===== config.mk =====
export PLATFORM = ihp-sg13g2
export DESIGN_NAME = tag_packet_parser
export DESIGN_NICKNAME = d
export VERILOG_FILES = /design/src/rtl/tag_packet_parser.sv
export SDC_FILE = /design/constraint.sdc
export NUM_CORES = 1
export LEC_CHECK = 0
export BUFFER_PORTS_ARGS = -buffer_cell sg13g2_buf_4
export CORE_ASPECT_RATIO = 0.7
export CORE_MARGIN = 20
export CORE_UTILIZATION = 25
export CTS_BUF_LIST = sg13g2_buf_4
export DETAILED_ROUTE_END_ITERATION = 6
export GPL_TIMING_DRIVEN = 0
export PLACE_DENSITY = 0.53
export SETUP_SLACK_MARGIN = 0.02
export SYNTH_ARGS = -nofsm -noshare
export SYNTH_HDL_FRONTEND = slang
export SYNTH_SLANG_ARGS = --single-unit
export TNS_END_PERCENT = 10

===== constraint.sdc =====
create_clock -name clk -period 8.9 [get_ports clk]
set_input_delay 0.445 -clock clk [delete_from_list [all_inputs] [get_ports clk]]
set_output_delay 0.445 -clock clk [all_outputs]
set_load 0.005 [all_outputs]

===== src/rtl/tag_packet_parser.sv =====
// Tag packet consumer: checks framing of the 32-bit tag stream, splits it into a
// frame header and a stream of 4-word target records, and flags malformed packets.
module tag_packet_parser #(
    parameter logic [15:0] MAGIC = 16'h7A67
) (
    input  logic        clk,
    input  logic        rst,
    input  logic [31:0] tag_tdata,
    input  logic        tag_tvalid,
    input  logic        tag_tlast,
    output logic        tag_tready,
    output logic        hdr_valid,
    output logic [31:0] hdr_timestamp,
    output logic [15:0] hdr_hsize,
    output logic [15:0] hdr_vsize,
    output logic [15:0] hdr_count,
    output logic        tgt_valid,
    input  logic        tgt_ready,
    output logic [31:0] tgt_x,
    output logic [31:0] tgt_y,
    output logic [7:0]  tgt_level,
    output logic [23:0] tgt_size,
    output logic [31:0] tgt_index,
    output logic        pkt_done,
    output logic        pkt_ok,
    output logic        err_magic,
    output logic        err_length,
    output logic [15:0] err_cnt
);
    typedef enum logic [2:0] {S_HDR, S_TS, S_SIZE, S_T0, S_T1, S_T2, S_T3, S_DRAIN} state_t;

    state_t      state_q, state_d;
    logic [15:0] count_q, count_d, rec_cnt_q, rec_cnt_d, err_cnt_q, err_cnt_d;
    logic [31:0] ts_q, ts_d, x_stg_q, x_stg_d, y_stg_q, y_stg_d, ls_stg_q, ls_stg_d;
    logic [15:0] hsize_q, hsize_d, vsize_q, vsize_d;
    logic [31:0] tx_q, tx_d, ty_q, ty_d, tls_q, tls_d, tidx_q, tidx_d;
    logic        tgt_valid_q, tgt_valid_d, hdr_valid_q, hdr_valid_d;
    logic        pkt_done_q, pkt_done_d, pkt_ok_q, pkt_ok_d;
    logic        err_magic_q, err_magic_d, err_length_q, err_length_d;
    logic        acc, framed, last_exp;

    assign tag_tready = !tgt_valid_q || tgt_ready;
    assign acc        = tag_tvalid && tag_tready;

    // Word that must carry tlast: the size word of an empty packet, or the final record's index word.
    assign last_exp = (state_q == S_SIZE && count_q == 16'd0) ||
                      (state_q == S_T3 && (rec_cnt_q + 16'd1) == count_q);
    assign framed   = (state_q inside {S_TS, S_SIZE, S_T0, S_T1, S_T2, S_T3}) ||
                      (state_q == S_HDR && tag_tdata[31:16] == MAGIC);

    always_comb begin
        state_d      = state_q;
        count_d      = count_q;
        rec_cnt_d    = rec_cnt_q;
        ts_d         = ts_q;
        hsize_d      = hsize_q;
        vsize_d      = vsize_q;
        x_stg_d      = x_stg_q;
        y_stg_d      = y_stg_q;
        ls_stg_d     = ls_stg_q;
        tx_d         = tx_q;
        ty_d         = ty_q;
        tls_d        = tls_q;
        tidx_d       = tidx_q;
        tgt_valid_d  = tgt_valid_q && !tgt_ready;
        hdr_valid_d  = 1'b0;
        pkt_done_d   = 1'b0;
        pkt_ok_d     = 1'b0;
        err_magic_d  = 1'b0;
        err_length_d = 1'b0;
        if (acc) begin
            case (state_q)
                S_HDR: begin
                    if (tag_tdata[31:16] == MAGIC) begin
                        count_d = tag_tdata[15:0];
                        state_d = S_TS;
                    end else begin
                        err_magic_d = 1'b1;
                        pkt_done_d  = tag_tlast;
                        state_d     = tag_tlast ? S_HDR : S_DRAIN;
                    end
                end
                S_TS: begin
                    ts_d    = tag_tdata;
                    state_d = S_SIZE;
                end
                S_SIZE: begin
                    hsize_d     = tag_tdata[15:0];
                    vsize_d     = tag_tdata[31:16];
                    hdr_valid_d = 1'b1;
                    rec_cnt_d   = 16'd0;
                    state_d     = S_T0;
                end
                S_T0: begin x_stg_d  = tag_tdata; state_d = S_T1; end
                S_T1: begin y_stg_d  = tag_tdata; state_d = S_T2; end
                S_T2: begin ls_stg_d = tag_tdata; state_d = S_T3; end
                S_T3: begin
                    tx_d        = x_stg_q;
                    ty_d        = y_stg_q;
                    tls_d       = ls_stg_q;
                    tidx_d      = tag_tdata;
                    tgt_valid_d = 1'b1;
                    rec_cnt_d   = rec_cnt_q + 16'd1;
                    state_d     = S_T0;
                end
                default: begin
                    if (tag_tlast) begin
                        pkt_done_d = 1'b1;
                        state_d    = S_HDR;
                    end
                end
            endcase
            // Framing overrides the normal advance for words inside a recognised packet.
            if (framed) begin
                if (tag_tlast) begin
                    pkt_done_d   = 1'b1;
                    pkt_ok_d     = last_exp;
                    err_length_d = !last_exp;
                    state_d      = S_HDR;
                end else if (last_exp) begin
                    err_length_d = 1'b1;
                    state_d      = S_DRAIN;
                end
            end
        end
        err_cnt_d = err_cnt_q + {15'd0, err_magic_d || err_length_d};
    end

    always_ff @(posedge clk or posedge rst) begin
        if (rst) begin
            state_q      <= S_HDR;
            count_q      <= '0;
            rec_cnt_q    <= '0;
            err_cnt_q    <= '0;
            ts_q         <= '0;
            hsize_q      <= '0;
            vsize_q      <= '0;
            x_stg_q      <= '0;
            y_stg_q      <= '0;
            ls_stg_q     <= '0;
            tx_q         <= '0;
            ty_q         <= '0;
            tls_q        <= '0;
            tidx_q       <= '0;
            tgt_valid_q  <= 1'b0;
            hdr_valid_q  <= 1'b0;
            pkt_done_q   <= 1'b0;
            pkt_ok_q     <= 1'b0;
            err_magic_q  <= 1'b0;
            err_length_q <= 1'b0;
        end else begin
            state_q      <= state_d;
            count_q      <= count_d;
            rec_cnt_q    <= rec_cnt_d;
            err_cnt_q    <= err_cnt_d;
            ts_q         <= ts_d;
            hsize_q      <= hsize_d;
            vsize_q      <= vsize_d;
            x_stg_q      <= x_stg_d;
            y_stg_q      <= y_stg_d;
            ls_stg_q     <= ls_stg_d;
            tx_q         <= tx_d;
            ty_q         <= ty_d;
            tls_q        <= tls_d;
            tidx_q       <= tidx_d;
            tgt_valid_q  <= tgt_valid_d;
            hdr_valid_q  <= hdr_valid_d;
            pkt_done_q   <= pkt_done_d;
            pkt_ok_q     <= pkt_ok_d;
            err_magic_q  <= err_magic_d;
            err_length_q <= err_length_d;
        end
    end

    assign hdr_valid     = hdr_valid_q;
    assign hdr_timestamp = ts_q;
    assign hdr_hsize     = hsize_q;
    assign hdr_vsize     = vsize_q;
    assign hdr_count     = count_q;
    assign tgt_valid     = tgt_valid_q;
    assign tgt_x         = tx_q;
    assign tgt_y         = ty_q;
    assign tgt_level     = tls_q[7:0];
    assign tgt_size      = tls_q[31:8];
    assign tgt_index     = tidx_q;
    assign pkt_done      = pkt_done_q;
    assign pkt_ok        = pkt_ok_q;
    assign err_magic     = err_magic_q;
    assign err_length    = err_length_q;
    assign err_cnt       = err_cnt_q;
endmodule


* After elaboration in Yosys (flattened, before gate mapping)
Cells that the tools add are included.
Storage, ports and cells: register bits 345, output and inout bits 231, word-level logic and storage cells 84
Cells by class: add/sub/neg operators 2, equality and inequality tests 8, multiplexer cells 28, reduce and logical (&&, ||, !) cells 26
Operator list (count):
- case mux 16 bit (2 select lines) | 1
- 2-to-1 mux 1 bit | 19
- 2-to-1 mux 3 bit | 6
- case mux 3 bit (6 select lines) | 1
- adder 16 x 1 -> 16 bit | 1
- adder 16 x 1 -> 16 bit, second input constant | 1
- == test 16 x 15 -> 1 bit, second input constant | 1
- == test 16 bit | 1
- logical NOT 16 bit | 1
- AND reduction 2 bit | 7
- == test 3 bit, second input constant | 3
- == test 3 x 2 -> 1 bit, second input constant | 2
- nonzero test 6 bit | 1
- OR reduction 6 bit | 1
- logical AND 1 bit | 5
- logical OR 1 bit | 4
- == test 3 x 1 -> 1 bit, second input constant | 1
- logical NOT 1 bit | 3
- logical NOT 3 bit | 1
- AND reduction 3 bit | 1
- case mux 1 bit (2 select lines) | 1
- nonzero test 2 bit | 1
- OR reduction 2 bit | 1

* Depth between registers and ports, before layout
Gate-level depths: netlist of run 1.
depth after elaboration 10, mapped depth 14, depth with buffers taken out 9

* Worst setup path after synthesis of run 1
Ideal clock, no wire load.
path type input to register, start point in tag_tdata[24], end point reg count_q[0], in the netlist hdr_count[0], library setup time 122 ps, data arrival time 1731 ps, setup slack 7047 ps, stages on the path 7, path buffers 3, cells stage by stage buf_1 or4_1 nor4_1 and2_1 buf_1 buf_1 mux2_1
On the way: longest elaborated chain between the ends 2
RTL lines:
- from (decl) | RTL line 8 | input logic [31:0] tag_tdata,
- == test 16 x 15 -> 1 bit | RTL line 74 | if (tag_tdata[31:16] == MAGIC) begin
- AND reduction 3 bit (no line)
- to (signal assigned) | RTL line 153 | count_q <= count_d;
- to (decl) | RTL line 33 | logic [15:0] count_q, count_d, rec_cnt_q, rec_cnt_d, err_cnt_q, err_cnt_d;
Every way passes these cells. A chain may end at the register's enable or synchronous reset.

* Worst setup path in the final report of run 1
start point reg rec_cnt_q[0], end point reg err_cnt_q[3], in the netlist err_cnt[3]
On the way: longest elaborated chain between the ends 10, elaborated cells on any way between the ends 11, those cells by class 2 x add/sub; 1 x eq/ne; 4 x mux; 4 x reduce/logical
RTL lines:
- from (decl) | RTL line 33
- from (signal assigned) | RTL line 154 | rec_cnt_q <= rec_cnt_d;
- adder 16 x 1 -> 16 bit * | RTL line 47 | (state_q == S_T3 && (rec_cnt_q + 16'd1) == count_q);
- == test 16 bit * | RTL line 47
- logical AND 1 bit * | RTL line 47
- logical OR 1 bit * | RTL line 46 | assign last_exp = (state_q == S_SIZE && count_q == 16'd0) ||
- 2-to-1 mux 1 bit / logical NOT 1 bit (equally long branches) | RTL line 120, 118
- 2-to-1 mux 1 bit * | RTL line 115 | if (tag_tlast) begin
- 2-to-1 mux 1 bit * | RTL line 114 | if (framed) begin
- 2-to-1 mux 1 bit * | RTL line 71 | if (acc) begin
- logical OR 1 bit * | RTL line 126 | err_cnt_d = err_cnt_q + {15'd0, err_magic_d || err_length_d};
- adder 16 x 1 -> 16 bit * | RTL line 126
- named net err_cnt_d[3] | RTL line 33
- to (signal assigned) | RTL line 155 | err_cnt_q <= err_cnt_d;
- to (decl) | RTL line 33
Mark *: on every way through the listed nets, which the timed path passes. The rest lies on a longest branch.

==> results.toml, run 1 <==
[sta]
fin_skew_ns = 0.0239
hold_viol = 0
setup_viol = 0
fin_crit_ns = 2.69
fmax_mhz = 372
setup_ws_ns = 6.21
finalMaxSlewViolations = 0
max-slew-margin-rel_pct = 73.1
rsz0062_at_grt = "false"
fin_crit_sh_pct = 30.2
drv_fanout = 1
worstMarginPinSlew_ns = 0.675

[critical_path]
critical-path-top-delay-family = "buffers and inverters"
path_max_fanout = 8
worst_r2r_path_depth = 17
regToRegSetupSlack_ns = 6.21
cp_common_cell = "buf_1"
crit-reg2reg-launch = "rec_cnt_q[0]"
crit_type = "reg -> reg"
endpoint_kind = "flop"
cp_slowest_cell = "a221oi_1"
critPathCapture = "err_cnt[3]"
required_ns = 9.23
cp_num_buf_inv = 8
cp-startpoint = "rec_cnt_q[0]"
cp.arrival_ns = 3.02
startpoint_type = "flop"
reg2reg_to = "err_cnt[3]"
max_stage_delay_ns = 0.27
path_cells = "buf_8 > buf_1 > nand3_1 > buf_4 > buf_16 > buf_1 > nor2_2 > xnor2_1 > nand3b_1 > a221oi_1 > a21o_1 > and3_2 > buf_8 > buf_16 > buf_1 > nand3b_1 > xnor2_1"
path_depth = 17

[synth]
synth_nets = 1040
yosys.area.top_type_share_pct = 65.3
synth-seq-area-share_pct = 65.3
syn_area_per_cell_sq_um = 25.8
synth_warnings = 1
yosys-top-cells-area = "dfrbpq_1 65%, mux2_1 21%, buf_1 2.3%"
yosysUniqueCellTypes = 33
syn_inst = 1003
ys_ff_latch = 345
netlist_area_sq_um = 25900
yosys.area.top_type = "dfrbpq_1"

[status]
violations = "max-fanout violations"
status = "finished with violations"

[route]
detail_route.first_pass.iterations = 4
drt-wirelength-per-cell_microns = 45.4
via_count = 9009
routed_wirelength_microns = 66000
drc = 0
drtIter0Drc = 388
ant_nets = 0
via_per_inst = 6.20

[die]
start_util_pct = 25.5
taps = 0
rows = 70
die_area_sq_um = 131000
io_pins = 268
die_h_microns = 309
chipWidth_microns = 425
fp.coreArea_sq_um = 102000

[placed_design]
dpl_worst_slack_ns = 5.97
dp_hpwl_microns = 51200
numPortBuffers = 236
gp_congestion = 0.505

[clock_network]
clkSlewWorstSetupHoldPaths_ns = 0.05
cts_hold_buf = 0
cts.sinks = 345
cts_buffers = 78
htree_num_levels = 4
cts_resized = 0
postCtsSetupRepairBufs = 0
clk_root_buffer_cell = "buf_4"
cts_tree = "built"
clockBufferDepth = 3
clk_latency_ns = 0.46

[grt]
grt_util_all_layers_pct = 6.49
grt_pass1_wl_microns = 91800
grt_overflow = 0
grt_max_degree = 17
first_global_vias = 10200
antenna_found_initial = 0

[power_and_ir_drop]
vdd_drop_max_mv = 1.79
clkPwrFrac_pct = 14.5
p_leak_nw = 4620
power_density_nw_per_um2 = 166
combPwrFrac_pct = 23.5
power_w = 0.00522
p_seq_share_pct = 62.0
p_sw_w = 0.00106
p_sw_share_pct = 20.4
internal_power_w = 0.00415

[job]
maxCapViolCount = 0

[final_layout]
final_common_cell = "dfrbpq_1"
area_growth_pct = 21.4
layout.nets = 1459
final_cell_mix = "345 x dfrbpq_1, 320 x buf_4, 304 x mux2_1"
antenna_cells = 0
drive_gt1_share_pct = 24.5
fin_util_pct = 30.9

[min_path]
hp-class = "in -> reg"
[stage by stage]
step	cell area (sq um)	hold slack, ns	cells	TNS, ns
global route	31400	0.101	1454	0
detailed placement	30100	0.274	1342	0
global placement	29300	0.270	1239	-52.08
finish	31400	0.193	1454	0
floorplan	25900	0.262	1003	0
CTS	31400	0.131	1454	0
[sequential cells by signal, indices dropped and copies added, names as in the netlist, 32 cells and up]
signal         cells
hdr_timestamp     32
tgt_x             32
ls_stg_q          32
y_stg_q           32
tgt_y             32
tgt_index         32
tls_q             32
x_stg_q           32
[area by class of cell]
cell class / instances / area, sq um
repair buffers: 339 / 4170
inverters: 15 / 81.6
clock inverters: 31 / 189
multi-input cells: 549 / 8040
fillers: 6454 / 70300
plain buffers: 94 / 875
clock buffers: 81 / 1180
flip-flops and latches: 345 / 16900
[worst min path at each step]
stage / from / to / slack [ns] / cells after the start
after global routing: tag_tdata[23] / x_stg_q[23] / 0.10 / 2
after detailed placement: err_cnt[15] / err_cnt[15] / 0.27 / 1
after CTS: tag_tdata[25] / hdr_vsize[9] / 0.13 / 2
after global placement: err_cnt[15] / err_cnt[15] / 0.27 / 1
after floorplan: ls_stg_q[23] / ls_stg_q[23] / 0.26 / 2
final: tag_tdata[25] / hdr_vsize[9] / 0.19 / 2
[routing by layer]
layer | up-vias | wire, microns | GRT usage (%)
Metal1 | 4646 | - | -
Metal2 | 4284 | 35100 | 15.1
Metal3 | 75 | 30600 | 11.2
Metal4 | 4 | 300 | 0
Metal5 | - | 26 | 0
[cell families after synthesis]
family | count (synthesis) | synth area share [%]
muxes | 304 | 21.3
AOI/OAI and AO/OA | 65 | 2.36
DFF | 345 | 65.3
buffers and inverters | 109 | 3.69
xor gates and xnor gates | 27 | 1.51
and+or+nand+nor | 153 | 5.88
[cells in the mapped netlist]
cell type / n
dfrbpq_1: 345
mux2_1: 304
buf_1: 81
o21ai_1: 43
nand2_1: 29
nand3_1: 23
nor2_1: 23
xnor2_1: 17
a21oi_1: 15
inv_1: 15
nand2b_1: 15
nor4_2: 10
xor2_1: 10
nor2b_1: 9
nand4_1: 8
nor3_1: 7
nor4_1: 7
and2_1: 6
buf_2: 4
nor3_2: 4
a21o_1: 3
a22oi_1: 3
and3_1: 3
buf_16: 3
buf_4: 3
buf_8: 3
and3_2: 2
nand3b_1: 2
or4_1: 2
a221oi_1: 1
and4_1: 1
nor2_2: 1
or3_1: 1
[power by group through the flow]
| stage | clock network, W | logic, W | registers, W |
|---|---|---|---|
| floorplan | 0 | 0.000537 | 0.00324 |
| global route | 0.000835 | 0.00134 | 0.00329 |
| finish | 0.000756 | 0.00123 | 0.00324 |
| global placement | 0 | 0.00123 | 0.00333 |
| detailed placement | 0 | 0.00127 | 0.00327 |
| CTS | 0.000767 | 0.00127 | 0.00324 |
No activity file was read; power rests on OpenSTA's default activity.
==> run 2, diff against run 1 <==
--- a/config.mk
+++ b/config.mk
@@ -5,6 +5,7 @@
 export SDC_FILE = /design/constraint.sdc
 export NUM_CORES = 1
 export LEC_CHECK = 0
+export ABC_AREA = 1
 export BUFFER_PORTS_ARGS = -buffer_cell sg13g2_buf_4
 export CORE_ASPECT_RATIO = 0.7
 export CORE_MARGIN = 20
@@ -12,7 +13,7 @@
 export CTS_BUF_LIST = sg13g2_buf_4
 export DETAILED_ROUTE_END_ITERATION = 6
 export GPL_TIMING_DRIVEN = 0
-export PLACE_DENSITY = 0.53
+export PLACE_DENSITY = 0.54
 export SETUP_SLACK_MARGIN = 0.02
 export SYNTH_ARGS = -nofsm -noshare
 export SYNTH_HDL_FRONTEND = slang
==> constraint.sdc (replaced) <==
create_clock -name clk -period 2.7 [get_ports clk]
set_input_delay 0.135 -clock clk [delete_from_list [all_inputs] [get_ports clk]]
set_output_delay 0.135 -clock clk [all_outputs]
set_load 0.005 [all_outputs]
==> run 2 against run 1 <==
Compared with the run above: hold slack worse by 0.12 ns; count of clock-buffer cells in the layout stayed put; largest power group unchanged; combinational power grew to 2.9 times the previous value; the run ends with max-fanout violations, negative setup slack unresolved.
==> results.toml, run 2 <==
[status]
status = "finished with violations"
violations = "max-fanout violations, negative setup slack"

[power_and_ir_drop]
power_density_nw_per_um2 = 515
p_leak_nw = 4340
vdd_drop_max_mv = 7.00

[clock_network]
cts_buffers = 79
cts_tree = "built"
htree_num_levels = 4
clkSlewWorstSetupHoldPaths_ns = 0.05
cts.sinks = 345
clk_latency_ns = 0.48
clk_root_buffer_cell = "buf_4"
clockBufferDepth = 3

[final_layout]
multiInputGateArea_sq_um = 7100
drive_gt1_share_pct = 22.6
area_growth_pct = 28.9
fin_util_pct = 32.6
final_common_cell = "buf_4"
antenna_cells = 0
register_area_sq_um = 16900
num-fill-cells = 6327
layout.nets = 1801
final_cell_mix = "352 x buf_4, 342 x dfrbpq_1, 235 x nand2_1"

[sta]
fin_setup_tns_ns = -4.93
drv_fanout = 1
hold_viol = 0
setup_ws_ns = -0.507
fin_crit_sh_pct = 119
worstMarginPinSlew_ns = 0.558
setup_viol = 13
finalMaxSlewViolations = 0
fmax_mhz = 312
max-slew-margin-rel_pct = 77.7
rsz0062_at_grt = "true"
fin_skew_ns = 0.0204
fin_crit_ns = 3.21

[job]
maxCapViolCount = 0

[synth]
yosysMostFrequentCell = "dfrbpq_1"
synth_mux_area_share_pct = 7.00
synth_compound_area_share_pct = 8.68
yosys.area.top_type = "dfrbpq_1"
synth_comb_area_leader = "simple AND/OR/NAND/NOR gates"
netlist_area_sq_um = 24900
synth-seq-area-share_pct = 67.9
yosysUniqueCellTypes = 26
yosys.area_share.simple_pct = 11.3
synth_nets = 1237
synth_warnings = 1
yosys-top-cells-area = "dfrbpq_1 68%, o21ai_1 7.3%, mux2_1 7.0%"
ys_ff_latch = 345
syn_area_per_cell_sq_um = 20.7
syn_inst = 1200
yosys.area.top_type_share_pct = 67.9
yosys-top-cells-count = "345 x dfrbpq_1, 238 x nand2_1, 199 x o21ai_1"
ys.flop_type = "dfrbpq_1"
post_synth_xor_area_fraction_pct = 1.40

[placed_design]
dpl_worst_slack_ns = -1.26
numPortBuffers = 267
dp_hpwl_microns = 55600
gp_congestion = 0.486

[route]
ant_nets = 0
drt-wirelength-per-cell_microns = 40.7
routed_wirelength_microns = 73200
detail_route.first_pass.iterations = 4
via_per_inst = 6.06
via_count = 10900
drc = 0
drtIter0Drc = 484

[critical_path]
cp.arrival_ns = 3.55
regToRegSetupSlack_ns = -0.51
crit_type = "reg -> reg"
cp_slowest_cell = "dfrbpq_2"
startpoint_type = "flop"
reg2reg_to = "err_cnt[15]"
required_ns = 3.05
cp_common_cell = "nand3_1"
crit-reg2reg-launch = "rec_cnt_q[2]"
endpoint_kind = "flop"
max_stage_delay_ns = 0.20
worst_r2r_path_depth = 30
path_max_fanout = 4

[grt]
grt_util_all_layers_pct = 7.38
grt_overflow = 0
grt_pass1_wl_microns = 102000
grt_max_degree = 17
antenna_found_initial = 1
first_global_vias = 11600

[die]
fp.coreArea_sq_um = 98300
rows = 69
io_pins = 268
start_util_pct = 25.3
taps = 0
die_h_microns = 304
die_area_sq_um = 127000
chipWidth_microns = 417

[min_path]
hp-class = "in -> reg"
min-delay-start = "tag_tdata[7]"
worstHoldEndpoint = "tgt_index[7]"
worstHoldPathCells = 3
[run 2: report_power, final]
part           switching, W  internal (W)
registers          0.000768       0.00971
clock network       0.00135       0.00116
logic               0.00148       0.00206
[run 2: cell families after synthesis]
logic type      after synthesis
buf+inv                     139
xor+xnor                     24
compound gates              238
flops                       345
simple gates                358
mux                          96
[run 2: worst max-delay path by stage]
stage | from | endpoint | slack [ns]
global route | rec_cnt_q[2] | err_cnt[15] | -0.77
global placement | rec_cnt_q[1] | err_cnt[15] | -1.10
finish | rec_cnt_q[2] | err_cnt[15] | -0.51
CTS | rec_cnt_q[0] | err_cnt[15] | -0.71
floorplan | rec_cnt_q[1] | err_cnt[15] | -0.34
detailed placement | rec_cnt_q[1] | err_cnt[15] | -1.26
[run 2: final cells by class]
cell class              instances  share of cell area, %
flip-flops and latches        345                   52.7
multi-input cells             716                   22.1
repair buffers                485                   18.0
clock buffers                  81                   3.66
plain buffers                  63                   1.45
inverters                      74                   1.28
clock inverters                36                  0.746
[run 2: through the flow]
stage / cells / total power (W) / hold WS, ns / cell area (sq um)
6_report: 1800 / 0.0165 / 0.0686 / 32100
5_1_grt: 1800 / 0.0173 / 0.0245 / 32100
4_1_cts: 1804 / 0.0167 / 0.00125 / 31900
3_5_place_dp: 1588 / 0.0141 / 0.281 / 29600
3_3_place_gp: 1467 / 0.0140 / 0.278 / 28800
2_1_floorplan: 1200 / 0.0116 / 0.231 / 24900
[run 2: layer usage]
| metal | global-route usage [%] | vias to the layer above | wire (microns) |
|---|---|---|---|
| Metal5 | 0 | - | 5 |
| Metal4 | 0.187 | 3 | 1210 |
| Metal3 | 12.2 | 192 | 32800 |
| Metal2 | 17.6 | 5269 | 39200 |
| Metal1 | - | 5448 | - |
[run 2: critical path, delay by kind of cell (launching register included)]
kind | cells | cell delay (ns)
and+or+nand+nor | 22 | 2.06
DFF | 1 | 0.20
buffers and inverters | 8 | 0.80
[run 2: repair_timing]
item | in CTS | in global routing
pin swaps | 16 | 23
hold endpoints to repair | 44 | 14
setup endpoints to repair | 14 | 33
resized for setup | 4 | 30
setup buffers | 82 | 16
hold buffers | 17 | 10
==> run 3, diff against run 2 <==
--- a/config.mk
+++ b/config.mk
@@ -7,13 +7,13 @@
 export LEC_CHECK = 0
 export ABC_AREA = 1
 export BUFFER_PORTS_ARGS = -buffer_cell sg13g2_buf_4
-export CORE_ASPECT_RATIO = 0.7
+export CORE_ASPECT_RATIO = 1.1
 export CORE_MARGIN = 20
-export CORE_UTILIZATION = 25
+export CORE_UTILIZATION = 30
 export CTS_BUF_LIST = sg13g2_buf_4
 export DETAILED_ROUTE_END_ITERATION = 6
 export GPL_TIMING_DRIVEN = 0
-export PLACE_DENSITY = 0.54
+export PLACE_DENSITY = 0.6
 export SETUP_SLACK_MARGIN = 0.02
 export SYNTH_ARGS = -nofsm -noshare
 export SYNTH_HDL_FRONTEND = slang
==> run 3 against run 2 <==
Compared with the run above: the flow still finishes with violations (max-fanout violations, negative setup slack); global-route usage is 0.88 points higher; critical path depth increased by 4; largest power group unchanged; clock power decreased by 4%; flip-flop and latch count unchanged; via count fell by 1.6%; power is 0.22% lower; die area down 15%; first-iteration DRC count fell by 2.5%; final area decreased by 0.45%; clock skew up 0.0022 ns.
==> results.toml, run 3 (synthesized netlist as in run 2, its figures left out) <==
[status]
status = "finished with violations"
violations = "max-fanout violations, negative setup slack"

[job]
maxCapViolCount = 0

[sta]
finalMaxSlewViolations = 0
worstMarginPinSlew_ns = 0.570
setup_viol = 13
max-slew-margin-rel_pct = 77.3
fin_skew_ns = 0.0226
drv_fanout = 1
hold_viol = 0
rsz0062_at_grt = "true"
fin_crit_ns = 3.14
fmax_mhz = 319
fin_crit_sh_pct = 116
setup_ws_ns = -0.436

[route]
drc = 0
via_per_inst = 6.03
wl_metal2_microns = 35600
ant_nets = 0
wl_metal4_microns = 1200
routed.top_layer = "Metal4"
detail_route.first_pass.iterations = 4
routed_wirelength_microns = 69200
wl_metal3_microns = 32400
drt-wirelength-per-cell_microns = 38.9
via_count = 10700
drtIter0Drc = 472

[final_layout]
final_common_cell = "buf_4"
final_cell_mix = "351 x buf_4, 341 x dfrbpq_1, 237 x buf_1"
fin_area_sq_um = 31900
fin_util_pct = 39.0
drive_gt1_share_pct = 22.2
fin_cells = 1780
layout.nets = 1797
area_growth_pct = 28.3
antenna_cells = 0

[critical_path]
critical-path-top-delay-family = "buffers and inverters"
path_max_fanout = 4
cp.arrival_ns = 3.49
cp_num_buf_inv = 18
cp_common_cell = "buf_1"
endpoint_kind = "flop"
startpoint_type = "flop"
required_ns = 3.05
max_stage_delay_ns = 0.20
crit_type = "reg -> reg"
cp_slowest_cell = "dfrbpq_2"

[min_path]
hp-class = "in -> reg"

[power_and_ir_drop]
vdd_drop_max_mv = 10.9
p_leak_nw = 3320
power_density_nw_per_um2 = 517

[grt]
antenna_found_initial = 0
grt_util_all_layers_pct = 8.26
grt_max_degree = 17
first_global_vias = 11500
grt_overflow = 0
grt_pass1_wl_microns = 97200

[clock_network]
htree_num_levels = 4
clk_root_buffer_cell = "buf_4"
clockBufferDepth = 3
cts_buffers = 79
cts.sinks = 345
clk_latency_ns = 0.47
clkSlewWorstSetupHoldPaths_ns = 0.05
cts_tree = "built"

[die]
die_h_microns = 342
fp.coreArea_sq_um = 81800
rows = 79
die_area_sq_um = 108000
start_util_pct = 30.4
io_pins = 268
taps = 0
chipWidth_microns = 315

[placed_design]
dp_hpwl_microns = 53000
place_area_sq_um = 29600
dpl.cell_count = 1586
numPortBuffers = 267
gp_congestion = 0.534
==> run 3: changes by cell type in the layout (fill, tap and decap cells not counted), sizes merged <==
| cell | change |
|---|---|
| dlygate4sd3 | -1 |
| inv | -16 |
| buf | -3 |
==> run 3: worst paths after layout <==
check | from | endpoint | slack, ns | cells past startpoint
min reg2reg | x_stg_q[29] | x_stg_q[29] | 0.29 | 2
max | rec_cnt_q[2] | err_cnt[2] | -0.44 | 34
min in group asynchronous | rst | tgt_index[7] | 0.32 | 4
max in group asynchronous | rst | tgt_index[0] | 1.44 | 7
max reg2reg | rec_cnt_q[2] | err_cnt[2] | -0.44 | 34
min | tag_tdata[2] | tgt_index[2] | 0.03 | 3
==> run 3: worst reg2reg max path, delay by kind of cell (launching register included) <==
| kind | cells | stage delay, ns |
|---|---|---|
| AO/OA/AOI/OAI | 2 | 0.15 |
| buffers and inverters | 18 | 1.36 |
| flip-flops | 1 | 0.20 |
| AND/OR/NAND/NOR | 14 | 1.32 |
==> run 3: final cells by class <==
| cell class | instances | area, sq um |
|---|---|---|
| Timing Repair Buffer | 483 | 5760 |
| Fill cell | 5008 | 49900 |
| Sequential cell | 345 | 16900 |
| Multi-Input combinational cell | 716 | 7120 |
| Buffer | 61 | 450 |
| Clock buffer | 81 | 1180 |
| Clock inverter | 20 | 116 |
| Inverter | 74 | 412 |
==> run 3: metal layers <==
metal   global-route usage [%]  vias to the layer above
Metal5                       0                        -
Metal4                   0.162                        0
Metal3                    13.9                      135
Metal2                    19.5                     5190
Metal1                       -                     5417
==> run 3: report_power, final <==
part	internal [W]	switching (W)
sequential	0.00972	0.000832
clock	0.00113	0.00128
combinational	0.00207	0.00148
==> run 3: timing repair <==
item                                   4_1_cts  5_1_grt
gates cloned                                 0        0
setup endpoints to repair                   14       19
endpoints found under the hold margin       28       36
pin swaps                                   17       22
resized for setup                            3       28
hold buffers                                10       16
setup buffers                               67       13
==> run 3: stage by stage <==
step	hold WS, ns	worst slack, ns	power (W)	setup TNS, ns
6_report	0.0348	-0.436	0.0165	-3.79
5_1_grt	0.000987	-0.741	0.0172	-7.70
4_1_cts	0.00239	-0.508	0.0166	-4.39
3_5_place_dp	0.282	-1.24	0.0142	-9.31
3_3_place_gp	0.277	-1.09	0.0140	-7.86
2_1_floorplan	0.231	-0.343	0.0116	-1.37
